[src/rtl/philv_mem_arbiter_pkg.sv]
// Shared encodings for the unified-memory arbiter: FSM states, port ids and
// the favour reset value.
package philv_mem_arbiter_pkg;

  localparam logic [1:0] ST_IDLE  = 2'd0;
  localparam logic [1:0] ST_ISSUE = 2'd1;
  localparam logic [1:0] ST_WAIT  = 2'd2;
  localparam logic [1:0] ST_DONE  = 2'd3;

  localparam logic ARB_PORT_IF = 1'b0;
  localparam logic ARB_PORT_D  = 1'b1;

  localparam logic FAVOUR_RST = ARB_PORT_IF;

  function automatic logic other_port(input logic port);
    return ~port;
  endfunction

endpackage

[src/rtl/philv_mem_arbiter_rr_arbiter2.sv]
// Two-request round-robin picker; owns the favour flip-flop, which points at
// the port that wins the next tie.
module rr_arbiter2
  import philv_mem_arbiter_pkg::*;
(
  input  logic       clk,
  input  logic       rst,
  input  logic [1:0] req,
  input  logic       update,
  input  logic       served,
  output logic       grant,
  output logic       any
);

  logic favour;

  always_ff @(posedge clk) begin
    if (rst) begin
      favour <= FAVOUR_RST;
    end else if (update) begin
      favour <= other_port(served);
    end
  end

  // req[0] is fetch, req[1] is data; a tie goes to the favoured port.
  always_comb begin
    any   = |req;
    grant = favour;
    if (req == 2'b01) begin
      grant = ARB_PORT_IF;
    end else if (req == 2'b10) begin
      grant = ARB_PORT_D;
    end
  end

endmodule

[src/rtl/philv_mem_arbiter.sv]
// Shares one fixed-latency single-port memory between instruction fetch and
// load/store: IDLE -> ISSUE -> WAIT -> DONE per access, round-robin on ties.
module philv_mem_arbiter
  import philv_mem_arbiter_pkg::*;
#(
  parameter int unsigned ADDR_WIDTH = 32,
  parameter int unsigned DATA_WIDTH = 32,
  parameter int unsigned RD_LATENCY = 1
) (
  input  logic                  clk,
  input  logic                  rst,
  input  logic                  if_req,
  input  logic [ADDR_WIDTH-1:0] if_addr,
  output logic                  if_ack,
  output logic [DATA_WIDTH-1:0] if_rdata,
  input  logic                  d_req,
  input  logic                  d_we,
  input  logic [ADDR_WIDTH-1:0] d_addr,
  input  logic [DATA_WIDTH-1:0] d_wdata,
  output logic                  d_ack,
  output logic [DATA_WIDTH-1:0] d_rdata,
  output logic                  mem_en,
  output logic                  mem_we,
  output logic [ADDR_WIDTH-1:0] mem_addr,
  output logic [DATA_WIDTH-1:0] mem_wdata,
  input  logic [DATA_WIDTH-1:0] mem_rdata,
  output logic                  busy
);

  localparam int unsigned CW = (RD_LATENCY > 1) ? $clog2(RD_LATENCY + 1) : 1;

  logic [1:0]    state;
  logic [CW-1:0] cnt;
  logic          port_q;
  logic          we_q;
  logic          grant;
  logic          any;

  rr_arbiter2 u_rr (
    .clk    (clk),
    .rst    (rst),
    .req    ({d_req, if_req}),
    .update (state == ST_DONE),
    .served (port_q),
    .grant  (grant),
    .any    (any)
  );

  always_ff @(posedge clk) begin
    if (rst) begin
      state     <= ST_IDLE;
      cnt       <= '0;
      port_q    <= ARB_PORT_IF;
      we_q      <= 1'b0;
      mem_addr  <= '0;
      mem_wdata <= '0;
      if_rdata  <= '0;
      d_rdata   <= '0;
    end else begin
      case (state)
        ST_IDLE: begin
          if (any) begin
            // Request fields are captured straight into the memory-side
            // registers; later changes on the requester ports are ignored.
            port_q    <= grant;
            we_q      <= (grant == ARB_PORT_D) && d_we;
            mem_addr  <= (grant == ARB_PORT_D) ? d_addr : if_addr;
            mem_wdata <= (grant == ARB_PORT_D) ? d_wdata : '0;
            state     <= ST_ISSUE;
          end
        end
        ST_ISSUE: begin
          cnt   <= CW'(RD_LATENCY);
          state <= ST_WAIT;
        end
        ST_WAIT: begin
          cnt <= cnt - CW'(1);
          if (cnt == CW'(1)) begin
            if (!we_q) begin
              if (port_q == ARB_PORT_IF) begin
                if_rdata <= mem_rdata;
              end else begin
                d_rdata <= mem_rdata;
              end
            end
            state <= ST_DONE;
          end
        end
        ST_DONE: begin
          state <= ST_IDLE;
        end
        default: begin
          state <= ST_IDLE;
        end
      endcase
    end
  end

  assign mem_en = (state == ST_ISSUE);
  assign mem_we = (state == ST_ISSUE) && we_q;
  assign if_ack = (state == ST_DONE) && (port_q == ARB_PORT_IF);
  assign d_ack  = (state == ST_DONE) && (port_q == ARB_PORT_D);
  assign busy   = (state != ST_IDLE);

endmodule

[config.mk]
export PLATFORM = asap7
export DESIGN_NAME = philv_mem_arbiter
export DESIGN_NICKNAME = d
export VERILOG_FILES = /design/src/rtl/philv_mem_arbiter_pkg.sv /design/src/rtl/philv_mem_arbiter_rr_arbiter2.sv /design/src/rtl/philv_mem_arbiter.sv
export SDC_FILE = /design/constraint.sdc
export NUM_CORES = 1
export LEC_CHECK = 0
export BUFFER_PORTS_ARGS = -buffer_cell BUFx2_ASAP7_75t_R
export CAP_MARGIN = 20
export CORE_ASPECT_RATIO = 0.75
export CORE_MARGIN = 1
export CORE_UTILIZATION = 40
export CORNER = TC
export CTS_CLUSTER_SIZE = 25
export DETAILED_ROUTE_END_ITERATION = 8
export HOLD_SLACK_MARGIN = 6.0
export PLACE_DENSITY = 0.76
export SYNTH_ARGS = -nofsm -noshare
export SYNTH_HDL_FRONTEND = slang
export SYNTH_SLANG_ARGS = --single-unit
export TNS_END_PERCENT = 1
[constraint.sdc]
# times in ps, capacitances in fF
create_clock -name clk -period 470 [get_ports clk]
set_input_delay 117.5 -clock clk [delete_from_list [all_inputs] [get_ports clk]]
set_output_delay 117.5 -clock clk [all_outputs]
set_load 0.5 [all_outputs]
==> run_results.csv, run 1 <==
group,metric,value,unit
setup_path,crit_start,"state[1]",
die,row_count,47,
yosys,synth_top_area_share,44.57,%
die,core_area,216.5,um2
cts,htree_levels,4,
global_routing,grt_overflow,0,
cts,holdBufCountCts,0,
global_routing,grt.total_usage,8.453,%
sta,skew,6.739,ps
cts,tritoncts,"built",
power_and_ir_drop,switching_share,27.77,%
placed_design,finalWeightedCongestion,0.5435,
cts,clk_pin_slew,16,ps
finish,layout-drive-gt1-share,50.52,%
setup_path,worstSetupPathType,"reg -> out",
die,boundaryPins,266,
sta,fin_crit_sh,79.51,%
die,die_area,283.0,um2
yosys,yosysTopAreaCell,"DFFHQNx1",
power_and_ir_drop,combPwrFrac,20.2,%
power_and_ir_drop,p_sw,262.8,uW
route,wl,2.024,mm
setup_path,r2r-start,"state[0]",
power_and_ir_drop,p_leak,109.8,nW
cts,insertion_delay,85,ps
route,route.detailed.drc,0,
yosys,ys_warn_count,1,
global_routing,grt_pass1_vias,6258,
cts,clkSinkCount,134,
finish,antenna_cells,0,
die,die_w,19.09,um
route,wl_per_cell,1.931,um
yosys,avgSynthCellArea,0.1244,um2
power_and_ir_drop,finalPower,946.1,uW
placed_design,port_buffers,265,
yosys,ys_seq_area_share,44.57,%
power_and_ir_drop,p_clk_share,37.8,%
setup_path,critPathSlowestCell,"DFFHQNx1",
die,start_util,40.49,%
yosys,synth_fp_nets,838,
setup_path,critPathLaunchType,"register",
sta,max_clock_freq,2676,MHz
power_and_ir_drop,p_int,683.2,uW
yosys,syn-cell-area,87.67,um2
yosys,async_flop_share,0,%
power_and_ir_drop,p_seq_share,41.9,%
sta,slew_headroom,32.71,%
job,cap_violations,0,
run_status,outcome,"finished clean",
setup_path,crit_fanout,12,
hold_path,min_from,"rst",
setup_path,slowest_delay,94,ps
sta,worst_pin_slew,215.3,ps
sta,period_needed,373.7,ps
yosys,synth_area_leaders,"DFFHQNx1 45%, OA211x2 9.0%, OA21x2 7.7%, INVx1 6.7%, AND3x1 6.7%",
route,vias,6828,
finish,areaGrowthSynthToFinish,26.39,%
setup_path,cp.buffers_inverters,1,
sta,rsz0062_at_grt,"no",
yosys,synth-seq-cells,134,
cts,cts_buffer_depth,2,
setup_path,crit_family,"flip-flops",
cts,cts_root_buf,"BUFx4",
route,drt-vias-per-instance,6.515,
route,initialDrtViolationCount,241,
setup_path,worst_ep_arrival_time,256,ps
route,ant_nets,0,
finish,multi_input_area,36.30,um2
finish,fin_nets,1074,
global_routing,grt_max_degree,82,
yosys,synth_cell_types,20,
cts,cts_resized,0,
cts,postCtsSetupRepairBufs,0,
sta,finalHoldViolCount,0,
setup_path,cp_cell_sequence,"NOR2x1 -> AND2x2 -> BUFx2",
sta,finalSetupTns,0,ps
sta,slew_viol_final,0,
setup_path,critPathCaptureType,"output port",
cts,cts_buffers,17,
hold_path,hold_path_class,"in -> reg",
die,chipHeight,14.82,um
sta,setup_viol,0,
yosys,synth_most_common_cell,"INVx1",
setup_path,crit_required,353,ps
route,dr.pass1.iters,4,
finish,fillers,1096,
power_and_ir_drop,ir_worst_vdd,0.002950,V
power_and_ir_drop,powerDensity,8538,mW/mm2
yosys,ys.flop_type,"DFFHQNx1",
global_routing,grt_pass1_wl,3.105,mm
yosys,synth_common_cells,"135 x INVx1, 134 x DFFHQNx1, 68 x OA211x2",
yosys,synth_cells,705,
finish,ff_latch_area,39.07,um2
placed_design,hpwl,1.458,mm
[cells by family after synthesis]
kind of cell,count (synthesis),synth area share [%]
AO/OA/AOI/OAI,135,16.85
XOR/XNOR,1,0.1829
adder cells (fa/ha/maj),2,0.2994
buffers and inverters,193,14.02
flip-flops,134,44.57
AND/OR/NAND/NOR,240,24.08
[final cells by class]
type                    count  share of cell area [%]
well taps                  94                   2.474
clock buffers              20                   3.724
multi-input cells         378                   32.76
inverters                 136                   5.447
repair buffers            274                   18.62
flip-flops and latches    134                   35.26
clock inverters            12                   1.711
[power by group through the flow]
stage / combinational (mW) / sequential [mW] / clock (mW)
3_3_place_gp: 0.191 / 0.408 / 0
4_1_cts: 0.192 / 0.397 / 0.362
3_5_place_dp: 0.191 / 0.408 / 0
6_report: 0.191 / 0.397 / 0.358
2_1_floorplan: 0.145 / 0.405 / 0
5_1_grt: 0.202 / 0.398 / 0.372
[cell usage in the layout (no fill, tap or decap), drive strengths merged]
master / n
INV: 145
OA21: 66
CKINVDC: 3
BUF: 294
OA211: 68
AO21: 1
XNOR2: 1
OR3: 66
DFFHQN: 134
AND2: 35
OR5: 2
NAND2: 67
MAJ: 2
NOR2: 3
AND3: 67
[routing by layer]
layer  vias to the layer above  track usage [%]  wire [um]
M6                           0                0          0
M5                           0            4.180        140
M3                         480            13.78        804
M7                           -                0          0
M2                        3443            19.16        802
M4                         156            5.056        276
M1                        2749                -          -
[worst paths after layout]
check / to / slack, ps / cells after the start
worst max-delay path: if_ack / 96 / 3
worst min-delay path: state[1] / 51 / 2
worst max register to register: d_rdata[10] / 133 / 5
worst min register to register: cnt / 77 / 2
[flip-flops by register name, summed over array words and instances (netlist names)]
name,count
state,2
d_rdata,32
mem_addr,32
we_q,1
u_rr.favour,1
if_rdata,32
cnt,1
port_q,1
mem_wdata,32
[per-stage QoR]
stage | utilization, % | hold slack, ps | std cells | setup WS, ps | cell area (um2)
after global placement | 48.39 | 76.00 | 1016 | 128.1 | 104.8
after detailed placement | 48.39 | 77.14 | 1016 | 129.9 | 104.8
final | 51.17 | 50.74 | 1048 | 96.31 | 110.8
after floorplan | - | 72.53 | 705 | 189.7 | 87.67
after global routing | 51.17 | 45.40 | 1048 | 82.69 | 110.8
after CTS | 51.17 | 47.90 | 1048 | 93.99 | 110.8
Note: power is estimated with default switching activity, not from simulation.
==> run 2: changes to the inputs <==
--- a/config.mk
+++ b/config.mk
@@ -5,6 +5,7 @@
 export SDC_FILE = /design/constraint.sdc
 export NUM_CORES = 1
 export LEC_CHECK = 0
+export ABC_AREA = 1
 export BUFFER_PORTS_ARGS = -buffer_cell BUFx2_ASAP7_75t_R
 export CAP_MARGIN = 20
 export CORE_ASPECT_RATIO = 0.75
@@ -14,7 +15,7 @@
 export CTS_CLUSTER_SIZE = 25
 export DETAILED_ROUTE_END_ITERATION = 8
 export HOLD_SLACK_MARGIN = 6.0
-export PLACE_DENSITY = 0.76
+export PLACE_DENSITY = 0.77
 export SYNTH_ARGS = -nofsm -noshare
 export SYNTH_HDL_FRONTEND = slang
 export SYNTH_SLANG_ARGS = --single-unit
==> constraint.sdc (replaced) <==
# times in ps, capacitances in fF
create_clock -name clk -period 340 [get_ports clk]
set_input_delay 85 -clock clk [delete_from_list [all_inputs] [get_ports clk]]
set_output_delay 85 -clock clk [all_outputs]
set_load 0.5 [all_outputs]
==> run_results.csv, run 2 <==
group,metric,value,unit
power_and_ir_drop,p_leak,114.2,nW
placed_design,finalWeightedCongestion,0.5588,
finish,design_area,127.4,um2
global_routing,grt_overflow,0,
setup_path,critPathCaptureType,"output port",
sta,finalSetupTns,0,ps
route,m2_length,916,um
global_routing,grt_max_degree,65,
sta,finalHoldViolCount,0,
cts,postCtsSetupRepairBufs,0,
cts,clkSinkCount,134,
placed_design,hpwl,1.695,mm
placed_design,dp_slack,47.69,ps
cts,cts_root_buf,"BUFx4",
cts,clk_pin_slew,15,ps
route,route.detailed.drc,0,
route,dr_wl_m3,941,um
route,wl_m4,310,um
sta,setup_viol,0,
die,row_count,51,
setup_path,reg2reg_slack,54,ps
sta,whs,23.42,ps
sta,worst_pin_slew,212.3,ps
finish,final_core_util,49.97,%
cts,cts_buffers,17,
setup_path,r2r_cells,6,
finish,final_cell_mix,"265 x BUFx2, 161 x AOI21x1, 136 x INVx1",
finish,areaGrowthSynthToFinish,23.25,%
hold_path,hold_path_class,"in -> reg",
route,wl,2.301,mm
yosys,ys_seq_area_share,37.79,%
route,wl_per_cell,2.022,um
sta,layout_setup_ws,17.03,ps
placed_design,port_buffers,265,
die,chipHeight,15.92,um
route,drt-vias-per-instance,6.600,
yosys,ys.flop_type,"DFFHQNx1",
sta,max_clock_freq,3096,MHz
hold_path,min_from,"d_addr[7]",
setup_path,critPathSlowestCell,"DFFHQNx2",
die,start_util,40.54,%
placed_design,placed_cell_area,121.0,um2
yosys,synth_cell_types,26,
setup_path,slowest_delay,77,ps
yosys,synth_common_cells,"161 x AOI21x1, 137 x INVx1, 134 x DFFHQNx1",
yosys,async_flop_share,0,%
power_and_ir_drop,powerDensity,10650,mW/mm2
die,core_area,255.0,um2
cts,insertion_delay,84,ps
sta,skew,4.856,ps
setup_path,cp_cell_sequence,"NOR2x1 -> NAND2x1 -> INVx1 -> BUFx2",
die,die_area,327.5,um2
route,initialDrtViolationCount,119,
cts,tritoncts,"built",
yosys,synth_most_common_cell,"AOI21x1",
sta,slew_headroom,33.65,%
route,ant_nets,0,
yosys,synth_area_leaders,"DFFHQNx1 38%, AOI21x1 18%, NAND3x1 9.9%, NAND2x1 8.9%, OAI21x1 7.2%",
sta,fin_crit_sh,94.99,%
yosys,ys_warn_count,1,
yosys,syn-cell-area,103.4,um2
setup_path,worstSetupPathType,"reg -> out",
finish,layout-drive-gt1-share,32.24,%
hold_path,hold_end,"mem_addr[7]",
cts,htree_levels,4,
global_routing,grt_pass1_vias,7079,
hold_path,worstHoldPathCells,3,
finish,final_common_cell,"BUFx2",
route,dr.pass1.iters,4,
yosys,synth_top_area_share,37.79,%
global_routing,grt_pass1_wl,3.608,mm
setup_path,r2r_end,"d_rdata[29]",
route,vias,7511,
cts,cts_buffer_depth,2,
setup_path,worst_ep_arrival_time,238,ps
finish,antenna_cells,0,
yosys,synth-seq-cells,134,
yosys,synth_cells,782,
die,die_w,20.57,um
setup_path,r2r-start,"state[1]",
finish,fin_nets,1156,
cts,holdBufCountCts,0,
sta,period_needed,323.0,ps
yosys,yosysTopAreaCell,"DFFHQNx1",
die,boundaryPins,266,
job,cap_violations,0,
yosys,synth_fp_nets,915,
global_routing,grt.total_usage,8.558,%
yosys,avgSynthCellArea,0.1322,um2
run_status,outcome,"finished clean",
setup_path,crit_required,255,ps
power_and_ir_drop,ir_worst_vdd,0.003848,V
sta,slew_viol_final,0,
setup_path,crit_fanout,6,
setup_path,critPathLaunchType,"register",
sta,rsz0062_at_grt,"no",
## run 2: cell count changes after synthesis, moves of 39 or more
| cell | delta |
|---|---|
| AOI21x1 | +161 |
| AND3x1 | -66 |
| OR3x1 | -66 |
| OAI21x1 | +64 |
| NAND3x1 | +64 |
| NAND2x1 | +39 |
| OA21x2 | -65 |
| OA211x2 | -66 |
## run 2: cell families (layout without fill, tap and decap cells)
| logic type | after synthesis | after routing | share of synthesized area (%) |
|---|---|---|---|
| AND/OR/NAND/NOR | 183 | 183 | 20.52 |
| buffers and inverters | 203 | 457 | 13.03 |
| AO/OA/AOI/OAI | 262 | 262 | 28.67 |
| flip-flops | 134 | 134 | 37.79 |
## run 2: routing by layer
layer,vias to the layer above,GRT usage [%]
M7,-,0
M6,0,0
M5,2,2.951
M4,140,5.203
M3,482,14.13
M2,3919,20.04
M1,2968,-
## run 2: how the worst max path moves through the flow
| stage | from | end |
|---|---|---|
| 2_1_floorplan | port_q | if_ack |
| 3_3_place_gp | if_req | mem_wdata[13] |
| 3_5_place_dp | if_req | mem_wdata[14] |
| 4_1_cts | state[0] | d_ack |
| 5_1_grt | state[1] | d_ack |
| 6_report | state[1] | d_ack |
## run 2: cell type report
cell class	count	area [um2]
Clock buffer	28	6.007
Timing Repair Buffer	285	21.86
Inverter	140	6.226
Sequential cell	134	39.13
Fill cell	1244	127.6
Multi-Input combinational cell	445	50.86
Tap cell	102	2.974
Clock inverter	4	0.3937
## run 2: worst max-delay path: cells and delay by family, from the launching register on
kind	cells	cell delay (ps)
flip-flops	1	77
buffers and inverters	2	29
AND/OR/NAND/NOR	2	48
## run 2: what timing repair did
action | in CTS | in global routing
endpoints found under the setup margin | 2 | 2
hold endpoints to repair | 0 | 0
resized for setup | 1 | 1
## run 2: metrics by stage
stage / power (mW) / instances
finish: 1.358 / 1138
global placement: 0.7972 / 1106
global route: 1.395 / 1138
CTS: 1.369 / 1138
detailed placement: 0.7996 / 1106
floorplan: 0.7349 / 782
## run 2: power breakdown
| part | switching, mW | total [mW] | leakage, nW | internal [mW] |
|---|---|---|---|---|
| clock network | 0.200 | 0.575 | 9.54 | 0.375 |
| registers | 0.0158 | 0.528 | 29.9 | 0.512 |
| logic | 0.157 | 0.255 | 74.7 | 0.0979 |
==> run 3: changes to the inputs <==
--- a/config.mk
+++ b/config.mk
@@ -12,11 +12,14 @@
 export CORE_MARGIN = 1
 export CORE_UTILIZATION = 40
 export CORNER = TC
+export CTS_BUF_LIST = BUFx4_ASAP7_75t_R
 export CTS_CLUSTER_SIZE = 25
 export DETAILED_ROUTE_END_ITERATION = 8
 export HOLD_SLACK_MARGIN = 6.0
-export PLACE_DENSITY = 0.77
+export PLACE_DENSITY = 0.76
 export SYNTH_ARGS = -nofsm -noshare
 export SYNTH_HDL_FRONTEND = slang
+export SYNTH_HIERARCHICAL = 1
+export SYNTH_MINIMUM_KEEP_SIZE = 0
 export SYNTH_SLANG_ARGS = --single-unit
 export TNS_END_PERCENT = 1
==> run_results.csv, run 3 <==
group,metric,value,unit
route,dr_wl_m3,953,um
power_and_ir_drop,p_sw,367.3,uW
run_status,outcome,"finished clean",
route,vias,7493,
finish,areaGrowthSynthToFinish,19.58,%
global_routing,grt_pass1_wl,3.602,mm
cts,clk_pin_slew,27,ps
yosys,ys_seq_area_share,35.99,%
cts,cts_root_buf,"BUFx4",
setup_path,worstSetupPathType,"reg -> out",
power_and_ir_drop,p_leak,119.2,nW
route,route.detailed.drc,0,
hold_path,hold_path_class,"in -> reg",
cts,htree_levels,4,
finish,layout-drive-gt1-share,41.75,%
sta,slew_viol_final,0,
yosys,synth_most_common_cell,"AOI21x1",
route,initialDrtViolationCount,118,
sta,worst_pin_slew,244.5,ps
cts,cts_buffers,17,
power_and_ir_drop,p_clk_share,27.2,%
setup_path,critPathCaptureType,"output port",
route,m2_length,917,um
yosys,synth_cells,791,
yosys,yosysTopAreaCell,"DFFHQNx1",
power_and_ir_drop,combPwrFrac,24.9,%
sta,fin_crit_sh,96.12,%
placed_design,hpwl,1.756,mm
yosys,ys_warn_count,33,
placed_design,finalWeightedCongestion,0.5508,
sta,period_needed,326.8,ps
yosys,synth_common_cells,"161 x AOI21x1, 134 x DFFHQNx1, 98 x OAI21x1",
yosys,async_flop_share,0,%
finish,final_cell_mix,"264 x BUFx2, 161 x AOI21x1, 131 x DFFHQNx1",
die,boundaryPins,266,
sta,finalHoldViolCount,0,
finish,fin_nets,1162,
job,cap_violations,0,
sta,slew_headroom,23.59,%
route,wl_per_cell,2.029,um
cts,postCtsSetupRepairBufs,0,
die,core_area,266.1,um2
setup_path,cp_cell_sequence,"NOR2x1 -> AND2x2 -> BUFx2",
finish,antenna_cells,0,
power_and_ir_drop,ir_worst_vdd,0.002400,V
setup_path,critPathSlowestCell,"DFFHQNx2",
yosys,avgSynthCellArea,0.1373,um2
route,drt-vias-per-instance,6.538,
sta,max_clock_freq,3060,MHz
cts,cts_buffer_depth,2,
route,dr.pass1.iters,3,
die,chipHeight,16.27,um
yosys,synth_cell_types,23,
setup_path,critPathLaunchType,"register",
yosys,synth_area_leaders,"DFFHQNx1 36%, AOI21x1 17%, NAND3x1 14%, OAI21x1 11%, INVx3 4.2%",
sta,setup_viol,0,
finish,final_common_cell,"BUFx2",
placed_design,placed_cell_area,126.9,um2
setup_path,slowest_delay,87,ps
die,die_area,342.0,um2
yosys,synth_fp_nets,924,
power_and_ir_drop,p_int,714.0,uW
cts,clkSinkCount,134,
global_routing,grt.total_usage,8.293,%
cts,tritoncts,"built",
route,ant_nets,0,
yosys,synth_top_area_share,35.99,%
setup_path,worst_ep_arrival_time,242,ps
global_routing,grt_overflow,0,
setup_path,crit_fanout,6,
die,start_util,40.80,%
die,row_count,52,
sta,finalSetupTns,0,ps
yosys,synth-seq-cells,134,
die,die_w,21.02,um
power_and_ir_drop,p_seq_share,47.9,%
sta,rsz0062_at_grt,"no",
sta,skew,7.026,ps
power_and_ir_drop,switching_share,33.97,%
yosys,syn-cell-area,108.6,um2
global_routing,grt_max_degree,66,
setup_path,crit_required,255,ps
finish,design_area,129.8,um2
global_routing,grt_pass1_vias,7139,
yosys,ys.flop_type,"DFFHQNx1",
route,wl_m4,345,um
power_and_ir_drop,powerDensity,8329,mW/mm2
placed_design,port_buffers,265,
route,wl,2.325,mm
cts,insertion_delay,78,ps
-- run 3: per-layer routing --
layer / part of all wire, % / global-route usage, % / vias to the layer above
M5: 4.6 / 2.669 / 0
M4: 15 / 5.743 / 134
M7: 0 / 0 / -
M3: 41 / 13.69 / 469
M6: 0 / 0 / 0
M1: - / - / 3015
M2: 39 / 19.12 / 3875
-- run 3: per-stage QoR --
stage	worst slack (ps)	power (mW)	util [%]	hold slack [ps]	std cells
2_1_floorplan	69.32	0.7408	-	62.47	791
3_3_place_gp	38.83	0.8074	47.69	64.39	1114
3_5_place_dp	36.66	0.8092	47.69	64.91	1114
4_1_cts	9.885	1.092	48.79	24.10	1146
5_1_grt	0.4297	1.118	48.79	18.78	1146
6_report	13.18	1.081	48.79	25.93	1146
-- run 3: path summary, 6_finish.rpt --
check	startpoint	to	slack, ps	depth (start not counted)
worst max-delay path	state[0]	d_ack	13	3
worst min-delay path	if_addr[24]	mem_addr[24]	26	3
worst max register to register	port_q	d_rdata[5]	57	4
worst min register to register	d_rdata[10]	d_rdata[10]	64	3
-- run 3: cell type report --
cell class	instances	area, um2
Fill cell	1340	136.3
Clock inverter	14	1.050
Sequential cell	134	39.13
Timing Repair Buffer	287	22.38
Clock buffer	18	1.837
Multi-Input combinational cell	448	54.27
Tap cell	104	3.033
Inverter	141	8.136
-- run 3: worst max-delay path, delay by kind of cell (launching register included) --
kind	cells	cell delay (ps)
and+or+nand+nor	2	58
buffers and inverters	1	18
DFF	1	87
-- run 3: kinds of logic after synthesis --
group	share of synthesized area, %
and+or+nand+nor	21.61
DFF	35.99
AOI/OAI and AO/OA	28.37
buffers and inverters	14.03
-- run 3: timing repair --
action,in CTS,in global routing
resized for setup,2,0
endpoints found under the hold margin,0,0
hold buffers,0,0
setup endpoints to repair,2,0
-- run 3: power by group through the flow --
stage                     Clock, mW  Sequential (mW)  Combinational (mW)
after floorplan                   0            0.534               0.207
after global placement            0            0.537               0.270
after detailed placement          0            0.538               0.272
after CTS                     0.302            0.518               0.272
after global routing          0.315            0.519               0.284
final                         0.294            0.518               0.269
